Note: the PDK is modified. The flow below ran on ASAP7 with modified .lib files, in which the cells' delays, pin capacitances and power were randomly rescaled. The results are therefore not those of the original ASAP7. The other PDK files (.lef, .gds, wire RC) are unchanged.

[src/rtl/uart_rx_module_pkg.sv]
// uart_rx_module_pkg
// Shared UART definitions for the receive path (and reusable by the transmit
// path): oversample rate, default tick divider, frame width and the receiver
// state encoding.
// No ports; import with `import uart_rx_module_pkg::*;`.
package uart_rx_module_pkg;

  // 16 oversample ticks per bit; the middle of a bit is 8 ticks in.
  localparam int OVS_RATE        = 16;
  localparam int OVS_MID         = OVS_RATE / 2;

  // 50 MHz clock / (115200 baud * 16) ~= 27 clk per oversample tick.
  localparam int DEFAULT_OVS_DIV = 27;

  localparam int UART_DATA_BITS  = 8;

  typedef enum logic [2:0] {
    ST_IDLE      = 3'd0,
    ST_START     = 3'd1,
    ST_DATA      = 3'd2,
    ST_STOP      = 3'd3,
    ST_WAIT_HIGH = 3'd4
  } uart_rx_state_e;

endpackage

[src/rtl/uart_rx_module_baud_tick.sv]
// uart_baud_tick
// Oversample tick generator. It counts 0..OVS_DIV-1 and raises tick for one
// clk while the count sits at OVS_DIV-1. clr restarts the count at 0 so that
// the receiver can align tick phase to a detected start edge.
// Ports:
//   clk  - system clock
//   rst  - asynchronous active-high reset
//   clr  - synchronous counter clear
//   tick - one-clk pulse every OVS_DIV clk
module uart_baud_tick
  import uart_rx_module_pkg::*;
#(
  parameter int OVS_DIV = DEFAULT_OVS_DIV
) (
  input  logic clk,
  input  logic rst,
  input  logic clr,
  output logic tick
);

  localparam int            CW   = (OVS_DIV > 1) ? $clog2(OVS_DIV) : 1;
  localparam logic [CW-1:0] LAST = CW'(OVS_DIV - 1);

  logic [CW-1:0] cnt;

  always_ff @(posedge clk or posedge rst) begin
    if (rst) begin
      cnt <= '0;
    end else if (clr || (cnt == LAST)) begin
      cnt <= '0;
    end else begin
      cnt <= cnt + 1'b1;
    end
  end

  // Not gated by clr: the receiver asserts clr in the same cycle it consumes
  // a tick, and gating here would form a combinational loop.
  assign tick = (cnt == LAST);

endmodule

[src/rtl/uart_rx_module.sv]
// uart_rx_module
// 8N1 UART receiver with 16x oversampling. The line is synchronised, a
// falling edge starts a frame, the start bit is re-checked at mid-bit (glitch
// rejection), then each data bit and the stop bit are sampled mid-bit.
// Ports:
//   clk       - system clock, all state on rising edge
//   rst       - asynchronous active-high reset
//   rx        - serial line, idle high, asynchronous to clk
//   data_out  - last correctly framed byte (LSB received first)
//   valid     - one-clk pulse, data_out updated in this cycle
//   frame_err - one-clk pulse, stop bit sampled low
//   busy      - high in every state except IDLE
//   state_dbg - current receiver state encoding
module uart_rx_module
  import uart_rx_module_pkg::*;
#(
  parameter int OVS_DIV   = DEFAULT_OVS_DIV,
  parameter int DATA_BITS = UART_DATA_BITS
) (
  input  logic       clk,
  input  logic       rst,
  input  logic       rx,
  output logic [7:0] data_out,
  output logic       valid,
  output logic       frame_err,
  output logic       busy,
  output logic [2:0] state_dbg
);

  localparam logic [3:0] MID_TICK  = 4'(OVS_MID - 1);
  localparam logic [3:0] LAST_TICK = 4'(OVS_RATE - 1);
  localparam logic [2:0] LAST_BIT  = 3'(DATA_BITS - 1);

  uart_rx_state_e state, state_next;

  logic       rx_m, rx_s;
  logic       tick, clr;
  logic [3:0] ovs_cnt;
  logic [2:0] bit_cnt;
  logic [7:0] shift_reg;

  logic ovs_clr, sample_bit, load_data, set_ferr;

  // Two-flop synchroniser; resets to the idle line level.
  always_ff @(posedge clk or posedge rst) begin
    if (rst) begin
      rx_m <= 1'b1;
      rx_s <= 1'b1;
    end else begin
      rx_m <= rx;
      rx_s <= rx_m;
    end
  end

  uart_baud_tick #(.OVS_DIV(OVS_DIV)) u_tick (
    .clk  (clk),
    .rst  (rst),
    .clr  (clr),
    .tick (tick)
  );

  always_ff @(posedge clk or posedge rst) begin
    if (rst) begin
      state <= ST_IDLE;
    end else begin
      state <= state_next;
    end
  end

  always_comb begin
    state_next = state;
    clr        = 1'b0;
    ovs_clr    = 1'b0;
    sample_bit = 1'b0;
    load_data  = 1'b0;
    set_ferr   = 1'b0;
    case (state)
      ST_IDLE: begin
        if (!rx_s) begin
          state_next = ST_START;
          clr        = 1'b1;
          ovs_clr    = 1'b1;
        end
      end
      ST_START: begin
        // Mid start bit: re-aligning the counters here makes every later
        // 16th tick land mid-bit.
        if (tick && (ovs_cnt == MID_TICK)) begin
          clr        = 1'b1;
          ovs_clr    = 1'b1;
          state_next = rx_s ? ST_IDLE : ST_DATA;
        end
      end
      ST_DATA: begin
        if (tick && (ovs_cnt == LAST_TICK)) begin
          sample_bit = 1'b1;
          if (bit_cnt == LAST_BIT) begin
            state_next = ST_STOP;
          end
        end
      end
      ST_STOP: begin
        if (tick && (ovs_cnt == LAST_TICK)) begin
          if (rx_s) begin
            load_data  = 1'b1;
            state_next = ST_IDLE;
          end else begin
            set_ferr   = 1'b1;
            state_next = ST_WAIT_HIGH;
          end
        end
      end
      ST_WAIT_HIGH: begin
        // A line held low (break) must not be taken as a new start bit.
        if (rx_s) begin
          state_next = ST_IDLE;
        end
      end
      default: state_next = ST_IDLE;
    endcase
  end

  // Datapath registers. ovs_cnt wraps 15->0 and bit_cnt 7->0 on their own,
  // so no explicit clear is needed between bits or at frame end.
  always_ff @(posedge clk or posedge rst) begin
    if (rst) begin
      ovs_cnt   <= '0;
      bit_cnt   <= '0;
      shift_reg <= '0;
      data_out  <= '0;
      valid     <= 1'b0;
      frame_err <= 1'b0;
    end else begin
      if (ovs_clr) begin
        ovs_cnt <= '0;
        bit_cnt <= '0;
      end else begin
        if (tick && (state != ST_IDLE)) begin
          ovs_cnt <= ovs_cnt + 1'b1;
        end
        if (sample_bit) begin
          bit_cnt <= bit_cnt + 1'b1;
        end
      end
      if (sample_bit) begin
        // LSB arrives first, so new bits enter at the MSB and shift right.
        shift_reg <= {rx_s, shift_reg[7:1]};
      end
      if (load_data) begin
        data_out <= shift_reg;
      end
      valid     <= load_data;
      frame_err <= set_ferr;
    end
  end

  assign busy      = (state != ST_IDLE);
  assign state_dbg = state;

endmodule

[config.mk]
export PLATFORM = asap7
export DESIGN_NAME = uart_rx_module
export DESIGN_NICKNAME = d
export VERILOG_FILES = /design/src/rtl/uart_rx_module_pkg.sv /design/src/rtl/uart_rx_module_baud_tick.sv /design/src/rtl/uart_rx_module.sv
export SDC_FILE = /design/constraint.sdc
export NUM_CORES = 1
export LEC_CHECK = 0
export ABC_AREA = 1
export BUFFER_PORTS_ARGS = -buffer_cell BUFx2_ASAP7_75t_R
export CORE_AREA = 1 1 9.8 10.8
export CORNER = TC
export DETAILED_ROUTE_END_ITERATION = 12
export DIE_AREA = 0 0 10.8 11.8
export SYNTH_ARGS = -nofsm -noshare
export SYNTH_HDL_FRONTEND = slang
export SYNTH_SLANG_ARGS = --single-unit
export TC_NLDM_LIB_FILES = /design/modified/asap7sc7p5t_AO_RVT_TT_nldm_211120.lib /design/modified/asap7sc7p5t_INVBUF_RVT_TT_nldm_220122.lib /design/modified/asap7sc7p5t_OA_RVT_TT_nldm_211120.lib /design/modified/asap7sc7p5t_SIMPLE_RVT_TT_nldm_211120.lib /design/modified/asap7sc7p5t_SEQ_RVT_TT_nldm_220123.lib
[constraint.sdc]
# times in ps, capacitances in fF
create_clock -name clk -period 540 [get_ports clk]
set_input_delay 54 -clock clk [delete_from_list [all_inputs] [get_ports clk]]
set_output_delay 54 -clock clk [all_outputs]
set_load 2 [all_outputs]
[asap7_excerpts/config.mk]
# From asap7/config.mk (excerpt)
# A value set with ?= is a default, which the design's own settings replace.
export DONT_USE_CELLS          = *x1p*_ASAP7* *xp*_ASAP7*
export DONT_USE_CELLS          += SDF* ICG*
export IO_PLACER_H             ?= M4
export IO_PLACER_V             ?= M5
export PLACE_DENSITY ?= 0.60
export MIN_ROUTING_LAYER       ?= M2
export MIN_CLK_ROUTING_LAYER   ?= M4
export MAX_ROUTING_LAYER       ?= M7
[asap7_excerpts/tech.lef]
# From asap7/lef/asap7_tech_1x_201209.lef (excerpt)
LAYER M2
  TYPE ROUTING ;
  DIRECTION HORIZONTAL ;
  WIDTH 0.018 ;
  PITCH 0.045 0.036 ;
END M2
LAYER M3
  TYPE ROUTING ;
  DIRECTION VERTICAL ;
  PITCH 0.036 ;
  WIDTH 0.018 ;
END M3
LAYER M4
  TYPE ROUTING ;
  DIRECTION HORIZONTAL ;
  PITCH 0.048 ;
  WIDTH 0.024 ;
END M4
LAYER M5
  TYPE ROUTING ;
  DIRECTION VERTICAL ;
  PITCH 0.048 ;
  WIDTH 0.024 ;
END M5
LAYER M6
  TYPE ROUTING ;
  DIRECTION HORIZONTAL ;
  PITCH 0.064 ;
  WIDTH 0.032 ;
END M6
LAYER M7
  TYPE ROUTING ;
  DIRECTION VERTICAL ;
  PITCH 0.064 ;
  WIDTH 0.032 ;
  TYPE ROUTING ;
  DIRECTION VERTICAL ;
END M7
# From asap7/lef/asap7sc7p5t_28_R_1x_220121a.lef (excerpt)
SITE asap7sc7p5t
  CLASS CORE ;
  SIZE 0.054 BY 0.270 ;
END asap7sc7p5t
[asap7_excerpts/setRC.tcl]
# From asap7/setRC.tcl (excerpt)
# kohm/um and fF/um, for estimates until the routed wires are extracted.
set_layer_rc -layer M2 -resistance 4.62311E-02 -capacitance 1.84542E-01
set_layer_rc -layer M3 -resistance 3.63251E-02 -capacitance 1.53955E-01
set_layer_rc -layer M4 -resistance 2.03083E-02 -capacitance 1.89434E-01
set_layer_rc -layer M5 -resistance 1.93005E-02 -capacitance 1.71593E-01
set_layer_rc -layer M6 -resistance 1.18619E-02 -capacitance 1.76146E-01
set_layer_rc -layer M7 -resistance 1.25311E-02 -capacitance 1.47030E-01
set_wire_rc -signal -resistance 3.23151E-02 -capacitance 1.73323E-01
set_wire_rc -clock -resistance 5.13971E-02 -capacitance 1.44549E-01
[asap7_excerpts/modified/cells.lib]
/* Modified .lib (not the original ASAP7 values) */
/* An excerpt, not the whole library; the values are the modified ones that the flow read. It holds,
   for a selection of cell families, the type with the most instances after synthesis of run 1. Some
   cells of the worst setup path after synthesis of run 1 are included. Delay tables are given for
   some arcs of that path, cut to the rows and columns near its slews and loads. Where several
   tables fit an arc's edges, the slowest sets its delay; tables that set no delay on this path are
   left out. The other tables are samples, cut to their first index points. All files have the units
   and conditions of the first. Other cells, attributes and tables are omitted. */
/* /design/modified/asap7sc7p5t_AO_RVT_TT_nldm_211120.lib (modified) */
library (asap7sc7p5t_AO_RVT_TT_nldm_211120) {
  delay_model : table_lookup;
  capacitive_load_unit (1,ff);
  leakage_power_unit : "1pW";
  time_unit : "1ps";
  voltage_unit : "1V";
  nom_voltage : 0.7;
  lu_table_template (delay_template_7x7_x1) {
    variable_1 : input_net_transition;
    variable_2 : total_output_net_capacitance;
  }
  cell (AOI21x1_ASAP7_75t_R) {
    area : 0.11664;
    leakage_power () {
      value : 77.445;
    }
    pin (Y) {
      direction : output;
      function : "(!A1 * !B) + (!A2 * !B)";
      timing () {
        related_pin : "B";
        timing_sense : negative_unate;
        timing_type : combinational;
        when : "(A1 * !A2)";
        cell_fall (delay_template_7x7_x1) {
          index_1 ("20, 40");
          index_2 ("0.72, 1.44, 2.88");
          values ( \
            "16.7815, 20.646, 26.8396", \
            "22.0035, 27.4336, 35.8965" \
          );
        }
      }
    }
    pin (A1) {
      direction : input;
      capacitance : 1.26827;
      rise_capacitance : 1.25267;
      fall_capacitance : 1.26827;
    }
    pin (A2) {
      direction : input;
      capacitance : 1.09815;
      rise_capacitance : 1.09815;
      fall_capacitance : 1.09721;
    }
    pin (B) {
      direction : input;
      capacitance : 1.29318;
      rise_capacitance : 1.29318;
      fall_capacitance : 1.29094;
    }
  }
}
/* /design/modified/asap7sc7p5t_INVBUF_RVT_TT_nldm_220122.lib (modified) */
library (asap7sc7p5t_INVBUF_RVT_TT_nldm_211120) {
  lu_table_template (delay_template_7x7_x1) {
    variable_1 : input_net_transition;
    variable_2 : total_output_net_capacitance;
  }
  power_lut_template (power_template_7x7_x1) {
    variable_1 : input_transition_time;
    variable_2 : total_output_net_capacitance;
  }
  cell (BUFx12f_ASAP7_75t_R) {
    area : 0.26244;
    pin (Y) {
      direction : output;
      function : "A";
      timing () {
        related_pin : "A";
        timing_sense : positive_unate;
        timing_type : combinational;
        cell_fall (delay_template_7x7_x1) {
          index_1 ("5, 10, 20");
          index_2 ("11.52, 23.04");
          values ( \
            "20.1027, 24.3553", \
            "22.1274, 26.4009", \
            "25.8992, 30.1431" \
          );
        }
      }
    }
    pin (A) {
      direction : input;
      capacitance : 2.4366;
      rise_capacitance : 2.4366;
      fall_capacitance : 2.43507;
    }
  }
  cell (BUFx6f_ASAP7_75t_R) {
    area : 0.1458;
    leakage_power () {
      value : 343.788;
    }
    pin (Y) {
      direction : output;
      function : "A";
    }
    pin (A) {
      direction : input;
      capacitance : 1.25098;
      rise_capacitance : 1.24976;
      fall_capacitance : 1.25098;
    }
  }
  cell (INVx1_ASAP7_75t_R) {
    area : 0.04374;
    leakage_power () {
      value : 48.0893;
    }
    pin (Y) {
      direction : output;
      function : "!A";
      internal_power () {
        related_pin : "A";
        rise_power (power_template_7x7_x1) {
          index_1 ("5, 10");
          index_2 ("0.72, 1.44");
          values ( \
            "0.0948293, 0.0973105", \
            "0.0906649, 0.0930056" \
          );
        }
      }
    }
    pin (A) {
      direction : input;
      capacitance : 0.51454;
      rise_capacitance : 0.51454;
      fall_capacitance : 0.514307;
    }
  }
  cell (INVx2_ASAP7_75t_R) {
    area : 0.05832;
    pin (Y) {
      direction : output;
      function : "!A";
      timing () {
        related_pin : "A";
        timing_sense : negative_unate;
        timing_type : combinational;
        cell_rise (delay_template_7x7_x1) {
          index_1 ("20, 40");
          index_2 ("1.44, 2.88");
          values ( \
            "13.1741, 17.6348", \
            "17.694, 23.8994" \
          );
        }
      }
    }
    pin (A) {
      direction : input;
      capacitance : 0.990032;
      rise_capacitance : 0.990032;
      fall_capacitance : 0.989036;
    }
  }
}
/* /design/modified/asap7sc7p5t_OA_RVT_TT_nldm_211120.lib (modified) */
library (asap7sc7p5t_OA_RVT_TT_nldm_211120) {
  lu_table_template (delay_template_7x7_x1) {
    variable_1 : input_net_transition;
    variable_2 : total_output_net_capacitance;
  }
  cell (OAI21x1_ASAP7_75t_R) {
    area : 0.11664;
    leakage_power () {
      value : 107.865;
    }
    pin (Y) {
      direction : output;
      function : "(!A1 * !A2) + (!B)";
      timing () {
        related_pin : "A1";
        timing_sense : negative_unate;
        timing_type : combinational;
        cell_rise (delay_template_7x7_x1) {
          index_1 ("5, 10");
          index_2 ("0.72, 1.44");
          values ( \
            "15.3941, 19.6403", \
            "17.6544, 21.9432" \
          );
        }
      }
    }
    pin (A1) {
      direction : input;
      capacitance : 1.20139;
      rise_capacitance : 1.20139;
      fall_capacitance : 1.18481;
    }
    pin (A2) {
      direction : input;
      capacitance : 1.0287;
      rise_capacitance : 1.0287;
      fall_capacitance : 1.02862;
    }
    pin (B) {
      direction : input;
      capacitance : 1.35075;
      rise_capacitance : 1.34843;
      fall_capacitance : 1.35075;
    }
  }
}
/* /design/modified/asap7sc7p5t_SIMPLE_RVT_TT_nldm_211120.lib (modified) */
library (asap7sc7p5t_SIMPLE_RVT_TT_nldm_211120) {
  lu_table_template (delay_template_7x7_x1) {
    variable_1 : input_net_transition;
    variable_2 : total_output_net_capacitance;
  }
  power_lut_template (power_template_7x7_x1) {
    variable_1 : input_transition_time;
    variable_2 : total_output_net_capacitance;
  }
  cell (AND3x1_ASAP7_75t_R) {
    area : 0.08748;
    leakage_power () {
      value : 68.5168;
    }
    pin (Y) {
      direction : output;
      function : "(A * B * C)";
      timing () {
        related_pin : "A";
        timing_sense : positive_unate;
        timing_type : combinational;
        cell_fall (delay_template_7x7_x1) {
          index_1 ("10, 20, 40");
          index_2 ("0.72, 1.44");
          values ( \
            "16.4169, 19.2024", \
            "19.8988, 22.7085", \
            "24.7139, 27.6515" \
          );
        }
      }
    }
    pin (A) {
      direction : input;
      capacitance : 0.60155;
      rise_capacitance : 0.600884;
      fall_capacitance : 0.60155;
    }
    pin (B) {
      direction : input;
      capacitance : 0.564075;
      rise_capacitance : 0.564075;
      fall_capacitance : 0.551923;
    }
    pin (C) {
      direction : input;
      capacitance : 0.563336;
      rise_capacitance : 0.563336;
      fall_capacitance : 0.550063;
    }
  }
  cell (NAND2x1_ASAP7_75t_R) {
    area : 0.08748;
    leakage_power () {
      value : 66.6019;
    }
    pin (Y) {
      direction : output;
      function : "(!A) + (!B)";
    }
    pin (A) {
      direction : input;
      capacitance : 1.20802;
      rise_capacitance : 1.20802;
      fall_capacitance : 1.16384;
    }
    pin (B) {
      direction : input;
      capacitance : 1.2082;
      rise_capacitance : 1.20639;
      fall_capacitance : 1.2082;
    }
  }
  cell (NAND2x2_ASAP7_75t_R) {
    area : 0.1458;
    pin (Y) {
      direction : output;
      function : "(!A) + (!B)";
      timing () {
        related_pin : "B";
        timing_sense : negative_unate;
        timing_type : combinational;
        cell_rise (delay_template_7x7_x1) {
          index_1 ("40, 80");
          index_2 ("5.76, 11.52");
          values ( \
            "45.1232, 63.0177", \
            "61.3642, 84.0042" \
          );
        }
      }
    }
    pin (A) {
      direction : input;
      capacitance : 2.3449;
      rise_capacitance : 2.3449;
      fall_capacitance : 2.254;
    }
    pin (B) {
      direction : input;
      capacitance : 2.48821;
      rise_capacitance : 2.48653;
      fall_capacitance : 2.48821;
    }
  }
  cell (NOR2x1_ASAP7_75t_R) {
    area : 0.08748;
    leakage_power () {
      value : 38.5695;
    }
    pin (Y) {
      direction : output;
      function : "(!A * !B)";
      timing () {
        related_pin : "B";
        timing_sense : negative_unate;
        timing_type : combinational;
        cell_fall (delay_template_7x7_x1) {
          index_1 ("40, 80");
          index_2 ("0.72, 1.44, 2.88, 5.76");
          values ( \
            "16.5006, 21.1404, 28.3006, 39.3053", \
            "21.8035, 28.0373, 37.9128, 52.5988" \
          );
        }
      }
      internal_power () {
        related_pin : "B";
        rise_power (power_template_7x7_x1) {
          index_1 ("5, 10");
          index_2 ("0.72, 1.44, 2.88");
          values ( \
            "0.19843, 0.202319, 0.205114", \
            "0.192139, 0.198123, 0.199783" \
          );
        }
      }
    }
    pin (A) {
      direction : input;
      capacitance : 1.1015;
      rise_capacitance : 1.06012;
      fall_capacitance : 1.1015;
    }
    pin (B) {
      direction : input;
      capacitance : 1.1189;
      rise_capacitance : 1.1189;
      fall_capacitance : 1.11618;
    }
  }
  cell (OR2x2_ASAP7_75t_R) {
    area : 0.08748;
    leakage_power () {
      value : 145.68;
    }
    pin (Y) {
      direction : output;
      function : "(A) + (B)";
      timing () {
        related_pin : "A";
        timing_sense : positive_unate;
        timing_type : combinational;
        cell_rise (delay_template_7x7_x1) {
          index_1 ("5, 10, 20");
          index_2 ("1.44, 2.88");
          values ( \
            "26.353, 31.1583", \
            "28.8658, 33.6938", \
            "33.6621, 38.4277" \
          );
        }
      }
    }
    pin (A) {
      direction : input;
      capacitance : 0.532053;
      rise_capacitance : 0.520231;
      fall_capacitance : 0.532053;
    }
    pin (B) {
      direction : input;
      capacitance : 0.546802;
      rise_capacitance : 0.546802;
      fall_capacitance : 0.545537;
    }
  }
  cell (TIEHIx1_ASAP7_75t_R) {
    area : 0.04374;
    leakage_power () {
      value : 0.675161;
    }
    pin (H) {
      direction : output;
      function : "1";
    }
  }
  cell (XNOR2x2_ASAP7_75t_R) {
    area : 0.16038;
    leakage_power () {
      value : 172.672;
    }
    pin (Y) {
      direction : output;
      function : "(A * B) + (!A * !B)";
      timing () {
        related_pin : "A";
        timing_sense : positive_unate;
        timing_type : combinational;
        when : "B";
        cell_rise (delay_template_7x7_x1) {
          index_1 ("5, 10, 20");
          index_2 ("1.44, 2.88, 5.76");
          values ( \
            "30.6114, 35.7775, 44.6494", \
            "32.2254, 37.3909, 46.2645", \
            "35.3681, 40.5164, 49.357" \
          );
        }
      }
    }
    pin (A) {
      direction : input;
      capacitance : 0.943475;
      rise_capacitance : 0.939341;
      fall_capacitance : 0.943475;
    }
    pin (B) {
      direction : input;
      capacitance : 0.912138;
      rise_capacitance : 0.912138;
      fall_capacitance : 0.810697;
    }
  }
}
/* /design/modified/asap7sc7p5t_SEQ_RVT_TT_nldm_220123.lib (modified) */
library (asap7sc7p5t_SEQ_RVT_TT_nldm_220123) {
  lu_table_template (delay_template_7x7) {
    variable_1 : input_net_transition;
    variable_2 : total_output_net_capacitance;
  }
  power_lut_template (passive_power_template_7x1) {
    variable_1 : input_transition_time;
  }
  cell (DFFASRHQNx1_ASAP7_75t_R) {
    area : 0.37908;
    leakage_power () {
      value : 291.441;
    }
    pin (QN) {
      direction : output;
      function : "IQN";
      timing () {
        related_pin : "CLK";
        timing_sense : non_unate;
        timing_type : rising_edge;
        cell_fall (delay_template_7x7) {
          index_1 ("5, 10");
          index_2 ("1.44, 2.88, 5.76, 11.52");
          values ( \
            "105.802, 122.333, 146.774, 186.113", \
            "108.941, 125.481, 149.922, 189.269" \
          );
        }
      }
    }
    pin (CLK) {
      direction : input;
      capacitance : 0.439754;
      rise_capacitance : 0.439754;
      fall_capacitance : 0.438041;
      internal_power () {
        when : "(!D * !RESETN * !SETN * !QN)";
        rise_power (passive_power_template_7x1) {
          index_1 ("5, 10");
          values ( \
            "0.269684, 0.266749" \
          );
        }
      }
    }
    pin (D) {
      direction : input;
      capacitance : 0.533595;
      rise_capacitance : 0.533595;
      fall_capacitance : 0.530817;
    }
    pin (RESETN) {
      direction : input;
      capacitance : 0.7028;
      rise_capacitance : 0.7028;
      fall_capacitance : 0.700458;
    }
    pin (SETN) {
      direction : input;
      capacitance : 1.02548;
      rise_capacitance : 1.02338;
      fall_capacitance : 1.02548;
    }
    ff (IQN,IQNN) {
      clear : "!SETN";
      clocked_on : "CLK";
      next_state : "!D";
      preset : "!RESETN";
    }
  }
}
(results with the modified .lib)
After elaboration in Yosys (flattened, before gate mapping)
Index checks and enable logic that the tools add are counted.

word-level totals
  register bits = 35
  bits of input ports = 3

operators by class
  $add $sub $neg = 3
  eq/ne operators = 14
  mux-type cells = 24
  reduce and logical (&&, ||, !) cells = 9

operators by type and width
  kind                                                  number
  two-way mux 3 bit                                     9
  one-hot mux 3 bit (5 select lines)                    1
  inequality test 2 bit (second input constant)         6
  two-way mux 1 bit                                     9
  two-way mux 4 bit                                     2
  equality test 3 x 2 -> 1 bit (second input constant)  2
  equality test 3 bit (second input constant)           2
  AND reduction 6 bit                                   1
  adder 5 x 1 -> 5 bit (second input constant)          1
  equality test 5 bit (second input constant)           1
  two-way mux 5 bit                                     1
  adder 4 x 1 -> 4 bit (second input constant)          1
  equality test 4 x 3 -> 1 bit (second input constant)  1
  equality test 4 bit (second input constant)           1
  nonzero test 2 bit                                    2
  adder 3 x 1 -> 3 bit (second input constant)          1
  equality test 3 x 1 -> 1 bit (second input constant)  1
  logical AND 1 bit                                     3
  zero test 3 bit                                       1
  nonzero test 3 bit                                    1
  two-way mux 2 bit                                     1
  one-hot mux 1 bit (2 select lines)                    1
  logical OR 1 bit                                      1

Depth between registers and ports, before layout
Gate-level depths: netlist of run 1.

  depth in word-level cells = 6
  depth in mapped cells = 10
  gate-level depth less buffers = 9

Hierarchy
Synthesis of run 1 repeated with hierarchy kept, for this count alone.

unflattened totals
  cell total of the unflattened synthesis = 200
  area total of the unflattened synthesis = 27.542 µm²

by module, submodules not included
  module          instances  cells an instance  area each (µm²)  sequential area each (µm²)
  uart_rx_module  1          167                23.343           11.372
  uart_baud_tick  1          33                 4.199            1.895

Least setup slack after synthesis of run 1
OpenSTA, ideal clock, no wires.

  path type = register to register
  from = register u_tick.cnt[0]
  to = register data_out[7]
  arrival time = 371.8 ps
  required time = 500.9 ps
  setup slack = 129.0 ps
  stages on the path, launching flop included = 11
  path buffers = 2
  clock period less this slack = 411.0 ps
  cells stage by stage = DFFASRHQNx1 INVx4 NOR3x2 NAND2x2 NOR2x1 AND3x1 BUFx6f BUFx12f NOR2x2 AOI21x1 INVx2

between the ends
  word-level cells in the longest chain between the ends = 4

ends and longest elaborated chain
  what                    line                            source
  start, declared         uart_rx_module_baud_tick.sv:24  logic [CW-1:0] cnt;
  start signal, assigned  uart_rx_module_baud_tick.sv:32  cnt <= cnt + 1'b1;
  equality test 5 bit     uart_rx_module_baud_tick.sv:38  assign tick = (cnt == LAST);
  logical AND 1 bit       uart_rx_module.sv:103           if (tick && (ovs_cnt == LAST_TICK)) begin
  two-way mux 1 bit       uart_rx_module.sv:103
  two-way mux 1 bit       uart_rx_module.sv:77            case (state)
  named net load_data     uart_rx_module.sv:42            logic ovs_clr, sample_bit, load_data, set_ferr;
  end signal, assigned    uart_rx_module.sv:150           data_out <= shift_reg;
  end, declared           uart_rx_module.sv:23            output logic [7:0] data_out,

The timed path passes the listed nets, and every way through them passes these cells.
A chain may end at the register's enable or synchronous reset.

Worst setup path in the final report of run 1
  from = register u_tick.cnt[0]
  to = register data_out[6]

between the ends
  word-level cells in the longest chain between the ends = 4

ends and longest elaborated chain
  what                 line
  equality test 5 bit  uart_rx_module_baud_tick.sv:38
  logical AND 1 bit    uart_rx_module.sv:103
  two-way mux 1 bit    uart_rx_module.sv:103
  two-way mux 1 bit    uart_rx_module.sv:77

No other way between the ends.

Use of the excerpt's cells after synthesis of run 1
cells by type
  cell type                      number  area (µm²)
  INVx1                          56      2.449
  DFFASRHQNx1                    35      13.268
  NOR2x1                         32      2.799
  AOI21x1                        19      2.216
  AND3x1                         18      1.575
  OAI21x1                        5       0.583
  NAND2x1                        5       0.437
  INVx2                          5       0.292
  BUFx6f                         3       0.437
  BUFx12f                        1       0.262
  XNOR2x2                        1       0.160
  NAND2x2                        1       0.146
  OR2x2                          1       0.087
  TIEHIx1                        1       0.044
  types not in the excerpt (11)  31      3.951
  all cells                      214     28.708

Slew, load and delay along the worst setup path after synthesis of run 1
OpenSTA, ideal clock, no wires.

launch
  path type = register to register
  clock arrival at the launching flip-flop = 0.0 ps

arcs
  cell type    pins       edge in and out  slew at the input (ps)  load capacitance (fF)  arc delay (ps)  arrival at the output (ps)
  DFFASRHQNx1  CLK to QN  rise to fall     0.0                     4.76                   135.1           135.1
  INVx4        A to Y     fall to rise     91.1                    2.93                   25.3            160.4
  NOR3x2       A to Y     rise to fall     29.9                    3.03                   20.7            181.1
  NAND2x2      B to Y     fall to rise     42.2                    6.33                   47.8            228.9
  NOR2x1       B to Y     rise to fall     58.5                    1.80                   26.5            255.4
  AND3x1       A to Y     fall to fall     28.3                    1.25                   24.0            279.4
  BUFx6f       A to Y     fall to fall     13.1                    10.25                  25.9            305.3
  BUFx12f      A to Y     fall to fall     17.6                    11.56                  25.0            330.3
  NOR2x2       B to Y     fall to rise     13.3                    1.29                   11.2            341.5
  AOI21x1      B to Y     rise to fall     20.3                    0.99                   18.3            359.8
  INVx2        A to Y     fall to rise     29.6                    0.53                   12.0            371.8

end of the path
  arrival time = 371.8 ps
  required time = 500.9 ps
  setup slack = 129.0 ps

(results with the modified .lib)
==> results.yml, run 1 <==
grt:
  grtUsageTotal: 0.04230
  grt_start_max_net_pins: 36
  remaining_global_route_overflow: 0
  grt_pass1_vias: 1637
  grt_pass1_wl_um: 689
layout:
  nNetsFinal: 275
  finalCoreUtilization: 0.3968
  layout.cell_area.non_filler_um2: 33.74
  regArea_um2: 13.27
  multi_input_logic_area_um2: 11.71
  syn2layout_area_growth_pct: 17.52
  fraction_of_final_layout_cells_sized_beyond_drive_strength_1: 0.2198
  antenna-diode-count: 0
  number_of_fill_cells_in_the_layout: 480
timing:
  setup_viol: 0
  tightestPinTransition_ps: 129.5
  maxSlewViolCount: 0
  slew_headroom: 0.5953
  finClkSkew_ps: 5.241
  tns_ps: 0
  period_needed_ps: 447.4
  min_period_over_period: 0.8285
  fmax_mhz: 2235
  hold_violations: 0
  grt_setup_unrepaired: "no"
clock_tree:
  tritoncts: "built"
  cts-buffers-inserted: 5
  htreeDepth: 2
  post_cts.resized_instances: 0
  cts-root-to-sink-buffers: 2
  post-cts-setup-buffers: 0
  clockRootBuffer: "BUFx2_ASAP7_75t_R"
  insertion_delay_of_the_later_clocked_pin_in_the_worst_skew_pair_ps: 57
  tritoncts_sink_count: 35
  post_cts_hold_buffer_count: 3
  path_clk_slew_ps: 35
synth:
  synth_top_area_share: 0.4622
  synth_seq_cells: 35
  synth_top_cells_by_count: "INVx1_ASAP7_75t_R, DFFASRHQNx1_ASAP7_75t_R, NOR2x1_ASAP7_75t_R"
  synthFlopType: "DFFASRHQNx1_ASAP7_75t_R"
  synth.yosys.seq_area_share: 0.4622
  mapped_cells: 214
  synthTopCellsByArea: "DFFASRHQNx1_ASAP7_75t_R, NOR2x1_ASAP7_75t_R, INVx1_ASAP7_75t_R, AOI21x1_ASAP7_75t_R, AND3x1_ASAP7_75t_R"
  avgSynthCellArea_um2: 0.1341
  synth_area_um2: 28.71
  synthesis.yosys.warnings: 1
  number_of_distinct_standard_cells_referenced_by_the_synthesized_netlist: 25
  synthDominantAreaCellType: "DFFASRHQNx1_ASAP7_75t_R"
  async_reset_ff_frac: 1.000
  synthMostInstantiatedCell: "INVx1_ASAP7_75t_R"
floorplanning:
  chipHeight_um: 11.80
  top_level_ports: 17
  floorplan.core_area_um2: 85.03
  fp-row-count: 36
  initial_core_util: 0.3376
  die-area_um2: 127.4
  die_width_um: 10.80
setup_path:
  crit_path_category: "reg2reg"
  critPathArrivalTime_ps: 477
  setup.worst_path.start: "u_tick.cnt[0]"
  setup.worst_path.start_class: "flip-flop"
  required_time_of_the_worst_setup_path_ps: 570
  critical_path.endpoint_type: "flip-flop"
  timing.rr.start: "u_tick.cnt[0]"
  critical_path_peak_fanout: 17
power_and_ir_drop:
  switching_share: 0.3390
  part_of_the_power_in_registers: 0.531
  clkPwrFrac: 0.420
  cellLeakagePower_nw: 19.66
  power_density_nw_per_um2: 2589
  power.ir.vdd_worst_mv: 0.5946
  power.switching_w: 0.00002962
  power.combinational.fraction: 0.049
  cellInternalPower_w: 0.00005772
route:
  route.vias.total: 1678
  dr_wl_m4_um: 21
  route.detailed.vias_per_inst: 4.864
  routedLengthm2_um: 161
  route.detailed.drc: 0
  postRouteWirelength_um: 394
  top_layer: "M5"
  antenna_left: 0
  route.detailed.wl_per_inst_um: 1.142
  first_iter_violations: 58
  m3_wirelength_um: 202
  drt_pre_antenna_iters: 2
placed_design:
  gpl.final_weighted_congestion: 0.5083
  detailedPlacementHpwl_um: 303.3
  place.port_buffers: 16
  placedInstanceArea_um2: 32.94
min_path:
  worst_hold_path_type: "in2reg"
  holdCritStartpoint: "rx"
run_status:
  outcome: "finished, final reports clean"
flow_run:
  maxCapViolCount: 0
## cells by family (layout without fill, tap and decap cells)
logic type | after synthesis | count (layout) | share of synthesized area
compound gates | 27 | 27 | 0.1082
xor+xnor | 2 | 2 | 0.01117
buf+inv | 68 | 93 | 0.1285
flops | 35 | 35 | 0.4622
other cells | 1 | 35 | 0.001524
simple gates | 81 | 81 | 0.2885
## per-stage QoR
step                      total power (W)  cells  hold WS (ps)  setup WS [ps]
after CTS                      0.00008828    345         10.41          91.82
after detailed placement       0.00005201    334         53.02          93.87
after global routing           0.00009079    345         7.916          75.66
after global placement         0.00005202    334         52.93          100.2
final                          0.00008736    345         13.12          92.62
after floorplan                0.00005127    248         35.12          129.0
## final timing paths
path                                    end  slack [ps]  cells past startpoint
worst max-delay path            data_out[6]          93                      9
worst min-delay path                   rx_m          13                      3
worst max register to register  data_out[6]          93                      9
worst min register to register         rx_s          79                      1
max in group asynchronous              rx_s         425                      4
min in group asynchronous       data_out[5]          15                      4
## layer usage
layer,vias to the layer above,global-route usage
M1,706,-
M6,0,0
M3,35,0.08750
M2,922,0.08694
M5,0,0.01525
M4,15,0.01726
M7,-,0
## cell type report
| class | count | share of cell area |
|---|---|---|
| multi-input cells | 110 | 0.3470 |
| well taps | 72 | 0.06223 |
| clock inverters | 3 | 0.006482 |
| inverters | 63 | 0.08600 |
| tie cells | 35 | 0.04538 |
| clock buffers | 5 | 0.01080 |
| repair buffers | 22 | 0.04883 |
| flip-flops and latches | 35 | 0.3933 |
## cells in the final DEF, fill, tap and decap left out
cell type                instances
XOR2x2_ASAP7_75t_R               1
NOR3x2_ASAP7_75t_R               2
INVx1_ASAP7_75t_R               57
AOI21x1_ASAP7_75t_R             19
OR2x2_ASAP7_75t_R                1
INVx4_ASAP7_75t_R                3
TIEHIx1_ASAP7_75t_R             35
OA21x2_ASAP7_75t_R               3
NOR2x2_ASAP7_75t_R               3
OR3x1_ASAP7_75t_R                1
BUFx3_ASAP7_75t_R                3
NOR3x1_ASAP7_75t_R               6
BUFx2_ASAP7_75t_R               24
OAI21x1_ASAP7_75t_R              5
INVx3_ASAP7_75t_R                1
AND2x2_ASAP7_75t_R              11
NAND2x1_ASAP7_75t_R              5
NAND2x2_ASAP7_75t_R              1
INVx2_ASAP7_75t_R                5
AND3x1_ASAP7_75t_R              18
DFFASRHQNx1_ASAP7_75t_R         35
XNOR2x2_ASAP7_75t_R              1
AND3x4_ASAP7_75t_R               1
NOR2x1_ASAP7_75t_R              32
## worst max-delay path, stage by stage, from the launching register on
cell,delay [ps]
DFFASRHQNx1_ASAP7_75t_R,161
INVx4_ASAP7_75t_R,27
NOR3x2_ASAP7_75t_R,22
NAND2x2_ASAP7_75t_R,51
NOR2x1_ASAP7_75t_R,29
AND3x1_ASAP7_75t_R,22
BUFx3_ASAP7_75t_R,42
NOR2x1_ASAP7_75t_R,26
AOI21x1_ASAP7_75t_R,19
INVx1_ASAP7_75t_R,15
## power by group through the flow
stage | clock network (W) | registers [W] | logic (W)
detailed placement | 0 | 0.0000481 | 0.00000393
CTS | 0.0000377 | 0.0000463 | 0.00000427
finish | 0.0000367 | 0.0000463 | 0.00000428
floorplan | 0 | 0.0000481 | 0.00000320
global placement | 0 | 0.0000481 | 0.00000393
global route | 0.0000398 | 0.0000463 | 0.00000468
Note: power is estimated with default switching activity, not from simulation.
==> run 2: changes to the inputs <==
clock period = 440 ps   (was 540 ps; I/O delays follow)
(results with the modified .lib)
==> run 2 against run 1 <==
Global-route usage rose by 0.34 points. Wire length rose by 5.8%. Power rose by 59%. Register-to-register slack got worse by 67 ps. Core utilization rose by 1.4 points. Sequential power rose by 23%. Worst hold slack got worse by 10 ps. Largest cell class unchanged.
==> results.yml, run 2 (synthesis gave the netlist of run 1 again) <==
setup_path:
  setup.worst_path.start_class: "flip-flop"
  required_time_of_the_worst_setup_path_ps: 470
  critical_path.endpoint_type: "flip-flop"
  crit_path_category: "reg2reg"
  timing.critical_path.mode_cell: "NOR2x1_ASAP7_75t_R"
  setup.worst_path.start: "u_tick.cnt[2]"
  critical_path.cell_chain: "INVx2 -> NOR2x1 -> NAND2x2 -> NOR2x1 -> AND3x1 -> BUFx3 -> NOR2x1 -> AOI21x1 -> INVx1"
  critPathTopFamily: "simple AND/OR/NAND/NOR gates"
  timing.rr.start: "u_tick.cnt[2]"
  crit_buf_inv: 3
  highest_delay_cell_along_the_critical_path: "DFFASRHQNx1_ASAP7_75t_R"
  critPathMaxStageDelay_ps: 130
  critical_path_peak_fanout: 17
  critPathArrivalTime_ps: 445
route:
  antenna_left: 0
  drt_pre_antenna_iters: 2
  route.vias.total: 1727
  route.detailed.vias_per_inst: 4.892
  first_iter_violations: 32
  postRouteWirelength_um: 417
  route.detailed.wl_per_inst_um: 1.181
  route.detailed.drc: 0
placed_design:
  detailedPlacementHpwl_um: 317.3
  gpl.final_weighted_congestion: 0.4941
  place.port_buffers: 16
flow_run:
  maxCapViolCount: 0
grt:
  gr-usage-m3: 0.09338
  grt_pass1_vias: 1696
  grt_m2_usage: 0.09846
  groute.layer.m4.usage: 0.01758
  grt_pass1_wl_um: 744
  top_usage_layer: "M2"
  grt_start_max_net_pins: 36
  remaining_global_route_overflow: 0
  grtUsageTotal: 0.04571
min_path:
  worst_hold_path_type: "in2async"
floorplanning:
  initial_core_util: 0.3376
  top_level_ports: 17
  fp-row-count: 36
  die-area_um2: 127.4
  chipHeight_um: 11.80
  die_width_um: 10.80
  floorplan.core_area_um2: 85.03
clock_tree:
  htreeDepth: 2
  cts-buffers-inserted: 5
  post_cts.resized_instances: 0
  insertion_delay_of_the_later_clocked_pin_in_the_worst_skew_pair_ps: 58
  clockRootBuffer: "BUFx2_ASAP7_75t_R"
  cts-root-to-sink-buffers: 2
  tritoncts: "built"
  tritoncts_sink_count: 35
  path_clk_slew_ps: 39
run_status:
  outcome: "finished, final reports clean"
layout:
  regArea_um2: 13.27
  multi_input_logic_area_um2: 11.71
  syn2layout_area_growth_pct: 21.69
  nNetsFinal: 283
  number_of_fill_cells_in_the_layout: 459
  layout_commonest_cell: "INVx1_ASAP7_75t_R"
  antenna-diode-count: 0
  fraction_of_final_layout_cells_sized_beyond_drive_strength_1: 0.2456
  mostFrequentLayoutCells: "INVx1_ASAP7_75t_R, DFFASRHQNx1_ASAP7_75t_R, TIEHIx1_ASAP7_75t_R"
  finalCoreUtilization: 0.4108
timing:
  tns_ps: 0
  grt_setup_unrepaired: "no"
  min_period_over_period: 0.9422
  maxSlewViolCount: 0
  fmax_mhz: 2412
  finClkSkew_ps: 5.389
  slew_headroom: 0.6468
  hold_violations: 0
  tightestPinTransition_ps: 113.0
  setup_viol: 0
  period_needed_ps: 414.6
power_and_ir_drop:
  cellLeakagePower_nw: 21.66
  power.ir.vdd_worst_mv: 1.409
  power_density_nw_per_um2: 3987
-- run 2: metrics by stage --
stage	setup slack [ps]	cells	total power (W)	hold WS (ps)	instance area [µm²]
after floorplan	29.01	248	0.00006292	25.12	30.20
final	25.45	353	0.0001393	2.668	34.93
after detailed placement	22.09	340	0.00006393	44.33	33.46
after CTS	19.03	352	0.0001409	4.449	34.85
after global placement	28.84	340	0.00006390	44.14	33.46
after global routing	6.020	353	0.0001438	7.230	34.93
-- run 2: final cells by class --
cell class                 count  share of cell area
sequential                    35              0.3798
multi-input combinational    110              0.3351
inverter                      63             0.08306
timing repair buffer          30             0.06678
tap                           72             0.06010
tie                           35             0.04382
clock buffer                   7             0.02880
clock inverter                 1            0.002504
-- run 2: metal layers --
metal | up-vias | wire length, µm
M6 | 0 | 0
M5 | 0 | 10
M3 | 43 | 214
M4 | 12 | 26
M7 | - | 0
M1 | 722 | -
M2 | 950 | 165
-- run 2: power by group --
part / switching (W) / internal, W / leakage [nW]
clock network: 0.0000340 / 0.0000430 / 1.24
logic: 0.00000432 / 0.00000111 / 15.0
registers: 0.000000290 / 0.0000566 / 5.39
total: 0.0000386 / 0.000101 / 21.7
-- run 2: repair_timing --
action / in CTS / in global routing
endpoints found under the setup margin: 0 / 3
hold buffers: 4 / 0
setup buffers: 0 / 1
hold endpoints to repair: 34 / 0
-- run 2: final timing paths --
| check | slack (ps) | depth (start not counted) | end |
|---|---|---|---|
| min in group clk | 19 | 4 | rx_m |
| worst max register to register | 25 | 9 | data_out[6] |
| worst min-delay path | 3 | 4 | shift_reg[4] |
| worst min register to register | 79 | 1 | rx_s |
| worst max-delay path | 25 | 9 | data_out[6] |
| max in group asynchronous | 338 | 4 | rx_m |
-- run 2: worst min-delay path, cell delays in order --
cell and delay (ps):
BUFx2_ASAP7_75t_R 16, BUFx2_ASAP7_75t_R 18, INVx1_ASAP7_75t_R 8, BUFx3_ASAP7_75t_R 51
==> run 3: changes to the inputs <==
RECOVER_POWER = 50   (was unset)
(results with the modified .lib)
==> run 3 against run 2 <==
Via count about the same. Clock skew is essentially flat. Register-to-register slack hardly changed. First-iteration DRC count unchanged. Sequential share of layout area is essentially flat. Largest power group unchanged.
==> results.yml, run 3 (synthesis gave the netlist of run 1 again) <==
run_status:
  outcome: "finished, final reports clean"
floorplanning:
  top_level_ports: 17
  chipHeight_um: 11.80
  die_width_um: 10.80
  initial_core_util: 0.3376
  floorplan.core_area_um2: 85.03
  die-area_um2: 127.4
  fp-row-count: 36
layout:
  multi_input_logic_area_um2: 11.71
  mostFrequentLayoutCells: "INVx1_ASAP7_75t_R, DFFASRHQNx1_ASAP7_75t_R, TIEHIx1_ASAP7_75t_R"
  syn2layout_area_growth_pct: 21.64
  fraction_of_final_layout_cells_sized_beyond_drive_strength_1: 0.2456
  number_of_fill_cells_in_the_layout: 460
  layout_commonest_cell: "INVx1_ASAP7_75t_R"
  regArea_um2: 13.27
  antenna-diode-count: 0
  finalCoreUtilization: 0.4107
  nNetsFinal: 283
  final_cell_count_no_fill: 353
setup_path:
  timing.rr.start: "u_tick.cnt[2]"
  required_time_of_the_worst_setup_path_ps: 470
  critPathMaxStageDelay_ps: 130
  critical_path.endpoint_type: "flip-flop"
  reg2reg_slack_ps: 25
  critPathTopFamily: "simple AND/OR/NAND/NOR gates"
  crit_buf_inv: 3
  critical_path_peak_fanout: 17
  critical_path.cell_chain: "INVx2 -> NOR2x1 -> NAND2x2 -> NOR2x1 -> AND3x1 -> BUFx3 -> NOR2x1 -> AOI21x1 -> INVx1"
  r2r-end: "data_out[6]"
  timing.critical_path.mode_cell: "NOR2x1_ASAP7_75t_R"
  critPathArrivalTime_ps: 445
  crit_path_category: "reg2reg"
  worst-r2r-cell-count: 9
  setup.worst_path.start_class: "flip-flop"
  highest_delay_cell_along_the_critical_path: "DFFASRHQNx1_ASAP7_75t_R"
placed_design:
  place.detailed.instances: 340
  placement.setup.worst_slack_ps: 22.09
  detailedPlacementHpwl_um: 317.3
  gpl.final_weighted_congestion: 0.4941
  place.port_buffers: 16
route:
  first_iter_violations: 32
  postRouteWirelength_um: 417
  antenna_left: 0
  route.vias.total: 1728
  drt_pre_antenna_iters: 2
  route.detailed.wl_per_inst_um: 1.181
  route.detailed.drc: 0
  route.detailed.vias_per_inst: 4.895
clock_tree:
  clockRootBuffer: "BUFx2_ASAP7_75t_R"
  cts-root-to-sink-buffers: 2
  htreeDepth: 2
  tritoncts: "built"
  cts-buffers-inserted: 5
  tritoncts_sink_count: 35
  insertion_delay_of_the_later_clocked_pin_in_the_worst_skew_pair_ps: 58
  post_cts.resized_instances: 0
  path_clk_slew_ps: 39
min_path:
  worst_hold_path_type: "in2async"
timing:
  maxSlewViolCount: 0
  setup_viol: 0
  period_needed_ps: 414.5
  min_period_over_period: 0.9422
  grt_setup_unrepaired: "no"
  finClkSkew_ps: 5.390
  tns_ps: 0
  fmax_mhz: 2412
  slew_headroom: 0.4944
  fin_worst_hold_slack_ps: 16.54
  tightestPinTransition_ps: 161.8
  final_critical_path_setup_slack_ps: 25.45
  hold_violations: 0
grt:
  grtUsageTotal: 0.04571
  grt_pass1_wl_um: 744
  grt_start_max_net_pins: 36
  remaining_global_route_overflow: 0
  grt_pass1_vias: 1696
power_and_ir_drop:
  power.ir.vdd_worst_mv: 1.409
  cellLeakagePower_nw: 21.63
  power_density_nw_per_um2: 3987
flow_run:
  maxCapViolCount: 0
run 3: cell count changes in the layout (fill, tap and decap cells not counted):
cell               change
BUFx3_ASAP7_75t_R      -1
BUFx2_ASAP7_75t_R      +1
run 3: how the worst max path moves through the flow:
| stage | startpoint | endpoint | cells past startpoint |
|---|---|---|---|
| after floorplan | u_tick.cnt[0] | data_out[7] | 10 |
| after global placement | u_tick.cnt[2] | data_out[5] | 9 |
| after detailed placement | u_tick.cnt[2] | data_out[5] | 9 |
| after CTS | u_tick.cnt[2] | data_out[5] | 9 |
| after global routing | u_tick.cnt[2] | data_out[0] | 9 |
| final | u_tick.cnt[2] | data_out[6] | 9 |
run 3: where the power goes:
| group | internal (W) | total (W) | switching, W | leakage, nW |
|---|---|---|---|---|
| logic | 0.00000105 | 0.00000538 | 0.00000432 | 15.0 |
| registers | 0.0000566 | 0.0000569 | 0.000000290 | 5.39 |
| clock network | 0.0000430 | 0.0000770 | 0.0000340 | 1.24 |
run 3: cell type report:
cell class              instances  share of cell area
clock buffers                   7             0.02881
clock inverters                 1            0.002505
inverters                      63             0.08309
multi-input cells             110              0.3353
flip-flops and latches         35              0.3800
well taps                      72             0.06013
tie cells                      35             0.04384
repair buffers                 30             0.06639
run 3: tightest hold or removal path, stage by stage:
cell	delay [ps]
BUFx2_ASAP7_75t_R	16
BUFx2_ASAP7_75t_R	18
INVx1_ASAP7_75t_R	8
BUFx2_ASAP7_75t_R	71
run 3: what timing repair did:
action | in CTS | in global routing
hold buffers | 4 | 0
hold endpoints to repair | 34 | 0
setup buffers | 0 | 1
endpoints found under the setup margin | 0 | 3
run 3: metrics by stage:
step	power, W	instance area, µm²
after floorplan	0.00006292	30.20
final	0.0001392	34.92
after CTS	0.0001409	34.85
after detailed placement	0.00006393	33.46
after global placement	0.00006390	33.46
after global routing	0.0001437	34.92
run 3: per-layer routing:
layer | track usage | share of wire | wire length, µm
M2 | 0.09846 | 0.40 | 165
M5 | 0.01426 | 0.024 | 10
M7 | 0 | 0 | 0
M6 | 0 | 0 | 0
M3 | 0.09338 | 0.51 | 214
M4 | 0.01758 | 0.062 | 26
